### src/rtl/step_sequencer_pkg.sv
// Shared definitions for the step sequencer: default sizes, FSM encoding and
// the clamp limits applied to the timing and length controls.
package step_sequencer_pkg;

  localparam int VOICES_DEF = 4;
  localparam int STEPS_DEF  = 16;
  localparam int NOTE_W_DEF = 8;

  typedef enum logic {
    ST_STOP = 1'b0,
    ST_PLAY = 1'b1
  } seq_state_t;

  // Smallest usable step is two ticks so that one gate tick and one low tick fit.
  localparam logic [15:0] MIN_STEP_LEN = 16'd2;
  localparam logic [15:0] MIN_GATE_LEN = 16'd1;
  localparam int          MIN_LENGTH   = 1;

endpackage

### src/rtl/step_sequencer_pattern_store.sv
// Pattern memory: STEPS x VOICES entries of {on, note}, one write port and
// one read of all voices at a single step, with write-first bypass.
module pattern_store
  import step_sequencer_pkg::*;
#(
  parameter int VOICES = VOICES_DEF,
  parameter int STEPS  = STEPS_DEF,
  parameter int NOTE_W = NOTE_W_DEF
) (
  input  logic                       clk,
  input  logic                       rst,
  input  logic                       wr_en,
  input  logic [$clog2(STEPS)-1:0]   wr_step,
  input  logic [$clog2(VOICES)-1:0]  wr_voice,
  input  logic                       wr_on,
  input  logic [NOTE_W-1:0]          wr_note,
  input  logic [$clog2(STEPS)-1:0]   rd_step,
  output logic [VOICES-1:0]          rd_on,
  output logic [VOICES*NOTE_W-1:0]   rd_note
);

  logic [VOICES-1:0] on_mem   [STEPS];
  logic [NOTE_W-1:0] note_mem [STEPS][VOICES];

  always_ff @(posedge clk) begin
    if (!rst) begin
      for (int s = 0; s < STEPS; s++) on_mem[s] <= '0;
    end else if (wr_en) begin
      on_mem[wr_step][wr_voice] <= wr_on;
    end
  end

  // Note fields carry no reset; a write during reset is still dropped.
  always_ff @(posedge clk) begin
    if (rst && wr_en) note_mem[wr_step][wr_voice] <= wr_note;
  end

  always_comb begin
    rd_on   = '0;
    rd_note = '0;
    for (int v = 0; v < VOICES; v++) begin
      rd_on[v]                    = on_mem[rd_step][v];
      rd_note[v*NOTE_W +: NOTE_W] = note_mem[rd_step][v];
      if (wr_en && (wr_step == rd_step) && (int'(wr_voice) == v)) begin
        rd_on[v]                    = wr_on;
        rd_note[v*NOTE_W +: NOTE_W] = wr_note;
      end
    end
  end

endmodule

### src/rtl/step_sequencer.sv
// Pattern-driven step sequencer producing per-voice note/gate for the voice
// bank; all state moves only on sample ticks.
module step_sequencer
  import step_sequencer_pkg::*;
#(
  parameter int VOICES = VOICES_DEF,
  parameter int STEPS  = STEPS_DEF,
  parameter int NOTE_W = NOTE_W_DEF
) (
  input  logic                         clk,
  input  logic                         rst,
  input  logic                         sample_tick,
  input  logic                         run,
  input  logic [15:0]                  step_len,
  input  logic [15:0]                  gate_len,
  input  logic [$clog2(STEPS):0]       length,
  input  logic                         wr_en,
  input  logic [$clog2(STEPS)-1:0]     wr_step,
  input  logic [$clog2(VOICES)-1:0]    wr_voice,
  input  logic                         wr_on,
  input  logic [NOTE_W-1:0]            wr_note,
  output logic [VOICES*NOTE_W-1:0]     note,
  output logic [VOICES-1:0]            gate,
  output logic [$clog2(STEPS)-1:0]     step,
  output logic                         step_strobe
);

  localparam int SW = $clog2(STEPS);
  localparam int LW = SW + 1;

  seq_state_t state, state_next;

  logic [15:0]          tick_cnt;
  logic [15:0]          tick_inc;
  logic [15:0]          step_len_eff;
  logic [15:0]          gate_len_eff;
  logic [LW-1:0]        length_eff;
  logic [LW-1:0]        step_inc;
  logic [SW-1:0]        next_step;
  logic [SW-1:0]        fire_step;
  logic                 fire;
  logic                 advance;
  logic                 halt;
  logic                 gate_clear;
  logic [VOICES-1:0]    rd_on;
  logic [VOICES*NOTE_W-1:0] rd_note;

  always_comb begin
    step_len_eff = (step_len < MIN_STEP_LEN) ? MIN_STEP_LEN : step_len;
    if (gate_len < MIN_GATE_LEN)
      gate_len_eff = MIN_GATE_LEN;
    else if (gate_len >= step_len_eff)
      gate_len_eff = step_len_eff - 16'd1;
    else
      gate_len_eff = gate_len;

    if (length == '0)
      length_eff = LW'(MIN_LENGTH);
    else if (length > LW'(STEPS))
      length_eff = LW'(STEPS);
    else
      length_eff = length;

    tick_inc  = tick_cnt + 16'd1;
    step_inc  = {1'b0, step} + LW'(1);
    next_step = (step_inc >= length_eff) ? '0 : step_inc[SW-1:0];
  end

  always_ff @(posedge clk) begin
    if (!rst) state <= ST_STOP;
    else      state <= state_next;
  end

  // Comparisons use >= so a step_len/gate_len cut mid-step still fires or
  // clears on the next tick instead of waiting for the counter to wrap.
  always_comb begin
    state_next = state;
    fire       = 1'b0;
    advance    = 1'b0;
    halt       = 1'b0;
    gate_clear = 1'b0;
    fire_step  = next_step;
    if (sample_tick) begin
      case (state)
        ST_STOP: begin
          if (run) begin
            state_next = ST_PLAY;
            fire       = 1'b1;
            fire_step  = '0;
          end
        end
        ST_PLAY: begin
          if (!run) begin
            state_next = ST_STOP;
            halt       = 1'b1;
          end else if (tick_inc >= step_len_eff) begin
            fire = 1'b1;
          end else begin
            advance    = 1'b1;
            gate_clear = (tick_inc >= gate_len_eff);
          end
        end
        default: state_next = ST_STOP;
      endcase
    end
  end

  pattern_store #(
    .VOICES (VOICES),
    .STEPS  (STEPS),
    .NOTE_W (NOTE_W)
  ) u_pattern_store (
    .clk      (clk),
    .rst      (rst),
    .wr_en    (wr_en),
    .wr_step  (wr_step),
    .wr_voice (wr_voice),
    .wr_on    (wr_on),
    .wr_note  (wr_note),
    .rd_step  (fire_step),
    .rd_on    (rd_on),
    .rd_note  (rd_note)
  );

  // Voices not triggered on a fire keep their previous note for the release tail.
  always_ff @(posedge clk) begin
    if (!rst) begin
      tick_cnt    <= '0;
      step        <= '0;
      gate        <= '0;
      note        <= '0;
      step_strobe <= 1'b0;
    end else begin
      step_strobe <= 1'b0;
      if (fire) begin
        tick_cnt    <= '0;
        step        <= fire_step;
        step_strobe <= 1'b1;
        gate        <= rd_on;
        for (int v = 0; v < VOICES; v++) begin
          if (rd_on[v]) note[v*NOTE_W +: NOTE_W] <= rd_note[v*NOTE_W +: NOTE_W];
        end
      end else if (advance) begin
        tick_cnt <= tick_inc;
        if (gate_clear) gate <= '0;
      end else if (halt) begin
        tick_cnt <= '0;
        gate     <= '0;
      end
    end
  end

endmodule
### config.mk
export PLATFORM = asap7
export DESIGN_NAME = step_sequencer
export DESIGN_NICKNAME = d
export VERILOG_FILES = /design/src/rtl/step_sequencer_pkg.sv /design/src/rtl/step_sequencer_pattern_store.sv /design/src/rtl/step_sequencer.sv
export SDC_FILE = /design/constraint.sdc
export NUM_CORES = 1
export LEC_CHECK = 0
export ABC_AREA = 1
export BUFFER_PORTS_ARGS = -buffer_cell BUFx4_ASAP7_75t_R
export CAP_MARGIN = 20
export CORE_UTILIZATION = 60
export CORNER = TC
export DETAILED_ROUTE_END_ITERATION = 12
export PLACE_DENSITY = 0.79
export SYNTH_ARGS = -nofsm -noshare
export SYNTH_HDL_FRONTEND = slang
export SYNTH_SLANG_ARGS = --single-unit
export TNS_END_PERCENT = 50
### constraint.sdc
# times in ps, capacitances in fF
create_clock -name clk -period 530 [get_ports clk]
set_input_delay 26.5 -clock clk [delete_from_list [all_inputs] [get_ports clk]]
set_output_delay 26.5 -clock clk [all_outputs]
set_load 1 [all_outputs]
==> flow_summary.toml, run 1 <==
[run_status]
status = "finished, final reports clean"

[pwr]
p_sw_share_pct = 27.4
power_density_nw_per_um2 = 7200
clock_power_share_pct = 30.7
leakagePower_uw = 0.467
comb_power_share_pct = 20.4
p_sw_uw = 993
ir_drop_mv = 4.11
p_seq_share_pct = 48.9
p_int_uw = 2630

[timing]
worst_pin_slew_ps = 263
slew_violations = 0
hold_viol_final = 0
skew_ps = 11.4
period_minus_slack_ps = 523
fin_crit_sh_pct = 98.6
fin_hold_ws_ps = 7.76
maxClockFrequency_mhz = 1910
maxSlewHeadroom_pct = 17.8
rsz0062_at_grt = "true"
finalSetupViolations = 0

[worst_setup_path]
r2r_slack_ps = 7
critPathKind = "reg -> reg"
cp.arrival_ps = 600
cp_data_required_time_ps = 607
cp_cell_sequence = "NOR2x2 -> NAND2x1 -> XOR2x2 -> INVx2 -> AO21x1 -> AOI21x1 -> NOR2x2 -> NAND2x1 -> BUFx3 -> INVx4 -> BUFx3 -> AO21x1 -> NAND2x1 -> AOI22x1 -> OAI21x1 -> OAI21x1 -> NOR2x2"
start_kind = "flip-flop"
endpoint_kind = "flip-flop"
crit_path_max_incr_delay_ps = 77
worstPathMaxFanout = 35
crit_path_top_delay_cell = "DFFHQNx3"

[detailed_routing]
drt_iter0_markers = 776
vias_per_cell = 8.05
drc_errors = 0
drtAntennaViolNets = 0
vias = 33744
drtPass1Iterations = 4
post_drt_wl_per_cell_um = 2.60
drt-total-wl_um = 10900

[layout]
syn2layout_area_growth_pct = 4.07
drive_gt1_share_pct = 15.8
antenna_cells = 0
fillers = 4183
nets = 3959
utilization_pct = 63.2

[yosys]
ys_warn_count = 1
ys.flop_type = "DFFHQNx1"
ys_top_cells_by_count = "930 x AO21x1, 634 x DFFHQNx1, 602 x NOR2x1, 284 x INVx1, 271 x BUFx2"
synth_seq_cells = 634
synth_area_per_cell_um2 = 0.121
ys_seq_area_share_pct = 38.2
yosys.area.top_type_share_pct = 38.2
synthDistinctLibCells = 37
synth_area_leaders = "DFFHQNx1 38%, AO21x1 17%, NOR2x1 11%"
syn_area_um2 = 484
synthArstFlopShare_pct = 0
synth_nets = 4043
synth.most_common_cell = "AO21x1"
postSynthCellCount = 3986
synth_top_area_cell = "DFFHQNx1"

[clocking]
clkTransAtPathRegs_ps = 19
cts_buffer_depth = 3
clk_latency_ps = 98
htreeDepth = 2
numCtsBuffers = 36
cts_tree = "done"
numClockSinks = 634
cts-root-buf = "BUFx8"

[global_routing]
grtUsageTotal_pct = 13.8
grt_max_degree = 147
grt_overflow = 0
grt_pass1_wl_um = 16500
grt_pass1_vias = 29321

[place]
gp_congestion = 0.583
dp_hpwl_um = 7010
io_buffers = 97

[floorplanning]
fp.dieH_um = 30.4
dieArea_um2 = 924
row_count = 104
initial_core_util_pct = 60.8
ios = 98
fp.coreArea_um2 = 796
die_x_um = 30.4

[min_path]
hold_class = "in -> reg"

[run]
max_cap_violations = 0
## logic make-up after synthesis
family	Yosys count	synth area share, %
buf+inv	602	7.59
simple gates	1254	23.5
fa+ha+maj	4	0.109
compound gates	1455	29.4
xor+xnor	37	1.23
flops	634	38.2
## stage by stage
step / TNS (ps) / instance area (um^2) / cells / power, uW / worst slack, ps
floorplan: 0 / 484 / 3986 / 2450 / 34.3
finish: 0 / 503 / 4190 / 3620 / 7.16
detailed placement: 0 / 486 / 4116 / 2550 / 6.67
CTS: 0 / 503 / 4186 / 3620 / 7.97
global placement: 0 / 486 / 4116 / 2540 / 14.8
global route: -3.29 / 503 / 4190 / 3700 / -1.26
## registers in the layout (all words and copies together) (netlist names)
| name | flops |
|---|---|
| u_pattern_store.note_mem | 512 |
| u_pattern_store.on_mem | 64 |
| note | 32 |
| tick_cnt | 16 |
| gate | 4 |
| step | 4 |
| state | 1 |
| step_strobe | 1 |
## what timing repair did
| item | CTS | global route |
|---|---|---|
| setup buffers | 0 | 4 |
| endpoints found under the hold margin | 18 | 0 |
| hold buffers | 5 | 0 |
| gates resized for setup | 0 | 8 |
| setup endpoints to repair | 0 | 32 |
## path summary, 6_finish.rpt
| path | depth (start not counted) | endpoint | from |
|---|---|---|---|
| max | 17 | note[22]$_SDFFE_PN0P_ | step[0]$_SDFFE_PN0P_ |
| min | 4 | u_pattern_store.note_mem[9][23]$_DFFE_PP_ | wr_step[3] |
| max reg2reg | 17 | note[22]$_SDFFE_PN0P_ | step[0]$_SDFFE_PN0P_ |
| min reg2reg | 2 | u_pattern_store.on_mem[7][0]$_SDFFCE_PN0P_ | u_pattern_store.on_mem[7][0]$_SDFFCE_PN0P_ |
## layout make-up
type	count	area, um^2	share of cell area, %
Timing Repair Buffer	186	19.2	3.82
Clock buffer	57	14.8	2.94
Multi-Input combinational cell	2750	262	52.1
Inverter	294	13.3	2.65
Sequential cell	634	185	36.7
Tap cell	261	7.61	1.51
Clock inverter	8	1.39	0.275
## layer usage
metal  global-route usage, %  routed length (um)  vias up
M6                    0.0873                  18        0
M3                      26.7                5000     2302
M5                      1.53                 149       12
M2                      35.5                4160    18270
M7                         0                   0        -
M1                         -                   -    13026
M4                      3.65                1550      134
## layout by cell type (no fill, tap or decap), types with 13 or more instances in the layout
| cell type | n |
|---|---|
| BUFx16f | 33 |
| OAI21x1 | 197 |
| OA21x2 | 151 |
| NAND2x1 | 209 |
| AO21x1 | 930 |
| DFFHQNx1 | 633 |
| AOI21x1 | 123 |
| AOI22x1 | 35 |
| AND3x1 | 197 |
| XOR2x2 | 32 |
| NOR2x1 | 602 |
| INVx1 | 279 |
| BUFx10 | 13 |
| OR3x1 | 66 |
| BUFx3 | 60 |
| AND2x2 | 123 |
| BUFx6f | 17 |
| NOR2x2 | 13 |
| BUFx4 | 97 |
## power by group through the flow
stage	registers [uW]	logic (uW)	clock network, uW
floorplan	1810	647	0
global placement	1820	724	0
CTS	1770	734	1110
finish	1770	739	1110
global route	1780	771	1150
detailed placement	1820	730	0
## worst max-delay path: cells and delay by family (launching register included)
kind,cells,cell delay (ps)
xor gates and xnor gates,1,36
buffers and inverters,4,121
AOI/OAI and AO/OA,6,131
and+or+nand+nor,6,122
DFF,1,77
Note: power is estimated with default switching activity, not from simulation.
==> run 2, diff against run 1 <==
--- a/config.mk
+++ b/config.mk
@@ -11,7 +11,8 @@
 export CORE_UTILIZATION = 60
 export CORNER = TC
 export DETAILED_ROUTE_END_ITERATION = 12
-export PLACE_DENSITY = 0.79
+export PLACE_DENSITY = 0.83
+export SLEW_MARGIN = 0
 export SYNTH_ARGS = -nofsm -noshare
 export SYNTH_HDL_FRONTEND = slang
 export SYNTH_SLANG_ARGS = --single-unit
==> flow_summary.toml, run 2 (synthesized netlist as in run 1, its figures left out) <==
[worst_setup_path]
endpoint_kind = "flip-flop"
cp_data_required_time_ps = 607
r2r-start = "step[0]$_SDFFE_PN0P_"
regToRegEndpoint = "note[19]$_SDFFE_PN0P_"
cp.arrival_ps = 601
r2r_slack_ps = 6
critPathKind = "reg -> reg"
start_kind = "flip-flop"
reg2reg_depth = 18
worstPathMaxFanout = 11

[floorplanning]
initial_core_util_pct = 60.8
fp.dieH_um = 30.4
ios = 98
fp.coreArea_um2 = 796
die_x_um = 30.4
row_count = 104
dieArea_um2 = 924

[timing]
period_minus_slack_ps = 524
maxSlewHeadroom_pct = 11.7
finalSetupTns_ps = 0
fin_crit_sh_pct = 98.9
fin_hold_ws_ps = 7.80
hold_viol_final = 0
worst_slack_ps = 6.07
maxClockFrequency_mhz = 1910
slew_violations = 0
worst_pin_slew_ps = 282
rsz0062_at_grt = "true"
skew_ps = 10.4
finalSetupViolations = 0

[layout]
top_regs = "u_pattern_store.note_mem x512, u_pattern_store.on_mem x64, note x32"
drive_gt1_share_pct = 15.8
final_common_cell = "AO21x1"
largest_reg_flops = 512
syn2layout_area_growth_pct = 3.97
antenna_cells = 0
utilization_pct = 63.2
nets = 3966
design_area_um2 = 503
fillers = 3940
final_cell_mix = "930 x AO21x1, 633 x DFFHQNx1, 601 x NOR2x1, 279 x INVx1, 210 x NAND2x1"
top_register = "u_pattern_store.note_mem"

[clocking]
cts_tree = "done"
numCtsBuffers = 35
numClockSinks = 634
clkTransAtPathRegs_ps = 17
cts-root-buf = "BUFx8"
clk_latency_ps = 95
htreeDepth = 2
cts_buffer_depth = 3

[global_routing]
grt_pass1_vias = 29621
grt_overflow = 0
grt_max_degree = 147
grtUsageTotal_pct = 13.6
grt_pass1_wl_um = 16300

[place]
place_area_um2 = 485
gp_congestion = 0.579
io_buffers = 97
dp_hpwl_um = 7050
place_ws_ps = -14.2

[min_path]
hold_class = "in -> reg"
whs_path_depth = 2
hold-path-endpoint = "u_pattern_store.note_mem[1][25]$_DFFE_PP_"
hold_start = "wr_note[1]"

[detailed_routing]
drtPass1Iterations = 4
post_drt_wl_per_cell_um = 2.57
m2_length_um = 3840
dr_wl_m3_um = 5240
drtAntennaViolNets = 0
drt_iter0_markers = 811
drt-total-wl_um = 10800
vias_per_cell = 8.04
drc_errors = 0
vias = 33704
wl_m4_um = 1510
top_layer_used = "M5"

[pwr]
leakagePower_uw = 0.467
power_density_nw_per_um2 = 7070
ir_drop_mv = 3.51

[run_status]
status = "finished, final reports clean"

[run]
max_cap_violations = 0
[run 2: changes by cell type in the layout (fill, tap and decap cells not counted), sizes merged]
cell / change
INV: +2
NAND2: +3
CKINVDC: -2
[run 2: worst max path at each step]
stage / startpoint / end / slack [ps]
floorplan: tick_cnt[0]$_SDFFE_PP0P_ / tick_cnt[10]$_SDFFE_PP0P_ / 34
global placement: step[0]$_SDFFE_PN0P_ / note[13]$_SDFFE_PN0P_ / -9
detailed placement: step[0]$_SDFFE_PN0P_ / note[13]$_SDFFE_PN0P_ / -14
CTS: step[0]$_SDFFE_PN0P_ / note[20]$_SDFFE_PN0P_ / -0.9
global route: step[0]$_SDFFE_PN0P_ / gate[0]$_SDFFE_PN0P_ / -10
finish: step[0]$_SDFFE_PN0P_ / note[19]$_SDFFE_PN0P_ / 6
[run 2: repair_timing]
item | CTS | global route
setup buffers | 2 | 13
hold endpoints to repair | 16 | 0
gates resized for setup | 2 | 37
pin swaps | 1 | 16
endpoints found under the setup margin | 21 | 51
hold buffers | 7 | 0
cloned | 0 | 5
[run 2: metrics by stage]
stage | power [uW] | std cells
5_1_grt | 3630 | 4193
6_report | 3560 | 4193
4_1_cts | 3540 | 4175
3_5_place_dp | 2550 | 4106
3_3_place_gp | 2540 | 4106
2_1_floorplan | 2450 | 3986
[run 2: metal layers]
layer | track usage [%] | vias up
M7 | 0 | -
M1 | - | 13037
M3 | 27.9 | 2307
M4 | 3.43 | 169
M6 | 0 | 0
M5 | 1.81 | 0
M2 | 33.2 | 18191
[run 2: final cells by class]
type / count / area [um^2] / share of cell area [%]
Clock buffer: 52 / 13.5 / 2.69
Clock inverter: 8 / 0.700 / 0.139
Inverter: 294 / 13.3 / 2.65
Multi-Input combinational cell: 2753 / 263 / 52.2
Sequential cell: 634 / 185 / 36.8
Tap cell: 261 / 7.61 / 1.51
Timing Repair Buffer: 191 / 20.3 / 4.03
[run 2: worst max-delay path, cell delays in order, from the launching register on]
cell and delay, ps:
DFFHQNx3 83, NOR2x2 21, NAND2x1 12, XOR2x2 37, INVx2 8, OA22x2 25, AOI21x1 18, NOR2x2 26
NAND2x2 38, INVx5 21, BUFx6f 28, AO21x1 24, AO21x1 23, NAND2x1 13, AOI21x1 12, OAI21x1 37
NAND2x2 29, AND2x2 31, NOR2x1 11
[run 2: where the power goes]
group          switching [uW]  internal [uW]
Sequential                104           1670
Clock                     498            540
Combinational             377            368
Total                     979           2580
==> run 3, diff against run 2 <==
--- a/config.mk
+++ b/config.mk
@@ -5,12 +5,13 @@
 export SDC_FILE = /design/constraint.sdc
 export NUM_CORES = 1
 export LEC_CHECK = 0
-export ABC_AREA = 1
 export BUFFER_PORTS_ARGS = -buffer_cell BUFx4_ASAP7_75t_R
 export CAP_MARGIN = 20
+export CORE_MARGIN = 1
 export CORE_UTILIZATION = 60
 export CORNER = TC
 export DETAILED_ROUTE_END_ITERATION = 12
+export GPL_ROUTABILITY_DRIVEN = 0
 export PLACE_DENSITY = 0.83
 export SLEW_MARGIN = 0
 export SYNTH_ARGS = -nofsm -noshare
==> flow_summary.toml, run 3 <==
[run_status]
status = "finished, violations left"
violations = "negative setup slack"

[detailed_routing]
vias_per_cell = 8.73
drtPass1Iterations = 5
vias = 32293
dr_wl_m3_um = 4960
drc_errors = 0
drtAntennaViolNets = 0
drt_iter0_markers = 849
post_drt_wl_per_cell_um = 2.72
wl_m4_um = 1440
top_layer_used = "M6"
m2_length_um = 3510
drt-total-wl_um = 10100

[timing]
skew_ps = 9.07
rsz0062_at_grt = "true"
period_minus_slack_ps = 550
maxSlewHeadroom_pct = 34.0
finalSetupViolations = 48
fin_crit_sh_pct = 104
slew_violations = 0
worst_slack_ps = -19.7
worst_pin_slew_ps = 211
fin_hold_ws_ps = 1.01
maxClockFrequency_mhz = 1820
hold_viol_final = 0

[run]
max_cap_violations = 0

[layout]
final_common_cell = "AO21x1"
final_cell_mix = "682 x AO21x1, 634 x DFFHQNx1, 447 x NOR2x1, 212 x AND2x2, 186 x NAND2x1"
top_regs = "u_pattern_store.note_mem x512, u_pattern_store.on_mem x64, note x32"
antenna_cells = 0
largest_reg_flops = 512
syn2layout_area_growth_pct = 4.64
fillers = 3409
nets = 3481
utilization_pct = 63.6
drive_gt1_share_pct = 26.7
top_register = "u_pattern_store.note_mem"

[pwr]
power_density_nw_per_um2 = 7510
leakagePower_uw = 0.439
ir_drop_mv = 6.16

[yosys]
ys_warn_count = 1
synth.most_common_cell = "AO21x1"
postSynthCellCount = 3504
synth_seq_cells = 634
synthArstFlopShare_pct = 0
syn_area_um2 = 456
synth_top_area_cell = "DFFHQNx1"
ys_seq_area_share_pct = 40.6
synth_area_per_cell_um2 = 0.130
ys_top_cells_by_count = "682 x AO21x1, 634 x DFFHQNx1, 447 x NOR2x1, 326 x BUFx2, 215 x AND2x2"
synth_nets = 3561
yosys.area.top_type_share_pct = 40.6
ys.flop_type = "DFFHQNx1"
synthDistinctLibCells = 41
synth_area_leaders = "DFFHQNx1 41%, AO21x1 13%, NOR2x1 8.6%"

[worst_setup_path]
cp.arrival_ps = 629
cp_data_required_time_ps = 609
worstSetupStartpoint = "step[0]$_SDFFE_PN0P_"
worstPathMaxFanout = 57
reg2reg_depth = 15
r2r-start = "step[0]$_SDFFE_PN0P_"
start_kind = "flip-flop"
critPathKind = "reg -> reg"
endpoint_kind = "flip-flop"

[global_routing]
grt_pass1_wl_um = 15400
grt_pass1_vias = 28951
grtUsageTotal_pct = 13.5
grt_overflow = 0
grt_max_degree = 105

[clocking]
numCtsBuffers = 36
cts_tree = "done"
numClockSinks = 634
cts_buffer_depth = 3
clkTransAtPathRegs_ps = 17
htreeDepth = 2
clk_latency_ps = 97
cts-root-buf = "BUFx8"

[floorplanning]
fp.coreArea_um2 = 750
fp.dieH_um = 29.6
dieArea_um2 = 873
die_x_um = 29.6
ios = 98
row_count = 101
initial_core_util_pct = 60.8

[place]
dp_hpwl_um = 6410
io_buffers = 97

[min_path]
hold_start = "wr_on"
hold_class = "in -> reg"
whs_path_depth = 2
-- run 3: per-layer routing --
metal / GRT usage, % / vias up
M2: 32.5 / 17577
M1: - / 11986
M5: 1.76 / 6
M7: 0 / -
M3: 28.1 / 2548
M6: 0 / 0
M4: 3.31 / 176
-- run 3: final timing paths --
path | endpoint | slack, ps
setup / recovery | note[14]$_SDFFE_PN0P_ | -20
hold / removal | u_pattern_store.on_mem[15][2]$_SDFFCE_PN0P_ | 1
setup reg to reg | note[14]$_SDFFE_PN0P_ | -20
hold reg to reg | u_pattern_store.note_mem[15][19]$_DFFE_PP_ | 65
-- run 3: layout make-up --
| class | count | area, um^2 | share of cell area (%) |
|---|---|---|---|
| clock inverters | 6 | 1.08 | 0.226 |
| clock buffers | 55 | 13.6 | 2.84 |
| multi-input cells | 2412 | 242 | 50.8 |
| flip-flops and latches | 634 | 185 | 38.8 |
| repair buffers | 213 | 22.2 | 4.66 |
| well taps | 253 | 7.38 | 1.55 |
| inverters | 127 | 5.60 | 1.17 |
-- run 3: kinds of logic after synthesis --
family / count (synthesis) / synth area share, %
compound gates: 1232 / 28.1
buf+inv: 465 / 6.80
xor+xnor: 51 / 1.80
flops: 634 / 40.6
fa+ha+maj: 13 / 0.374
simple gates: 1109 / 22.3
-- run 3: critical path: stages, from the launching register on --
cell,delay [ps]
DFFHQNx1,70
NOR2x1,30
OA211x2,45
NOR2x1,12
AO222x2,26
NAND2x1,20
AND3x2,35
BUFx6f,27
BUFx10,33
AND2x2,41
AO21x1,23
OA211x2,31
OR3x1,38
AOI21x1,21
AO21x1,22
OA211x2,27
-- run 3: per-stage QoR --
step / instances / total power [uW] / area [um^2] / TNS [ps] / worst slack, ps
2_1_floorplan: 3504 / 2460 / 456 / -1613 / -47.4
3_3_place_gp: 3615 / 2560 / 458 / -191 / -9.02
3_5_place_dp: 3615 / 2570 / 458 / -390 / -15.2
4_1_cts: 3696 / 3570 / 476 / -126 / -8.68
5_1_grt: 3700 / 3650 / 477 / -752 / -19.7
6_report: 3700 / 3580 / 477 / -376 / -19.7
-- run 3: power by group --
part	internal (uW)	total, uW	switching [uW]	leakage [uW]
Combinational	420	778	357	0.278
Clock	535	1040	500	0.0216
Sequential	1660	1770	105	0.139
-- run 3: repair_timing --
action,in CTS,in global routing
resized for setup,9,4
hold buffers,5,0
pin swaps,15,7
setup buffers,7,4
cloned,8,0
setup endpoints to repair,41,55
endpoints found under the hold margin,4,0
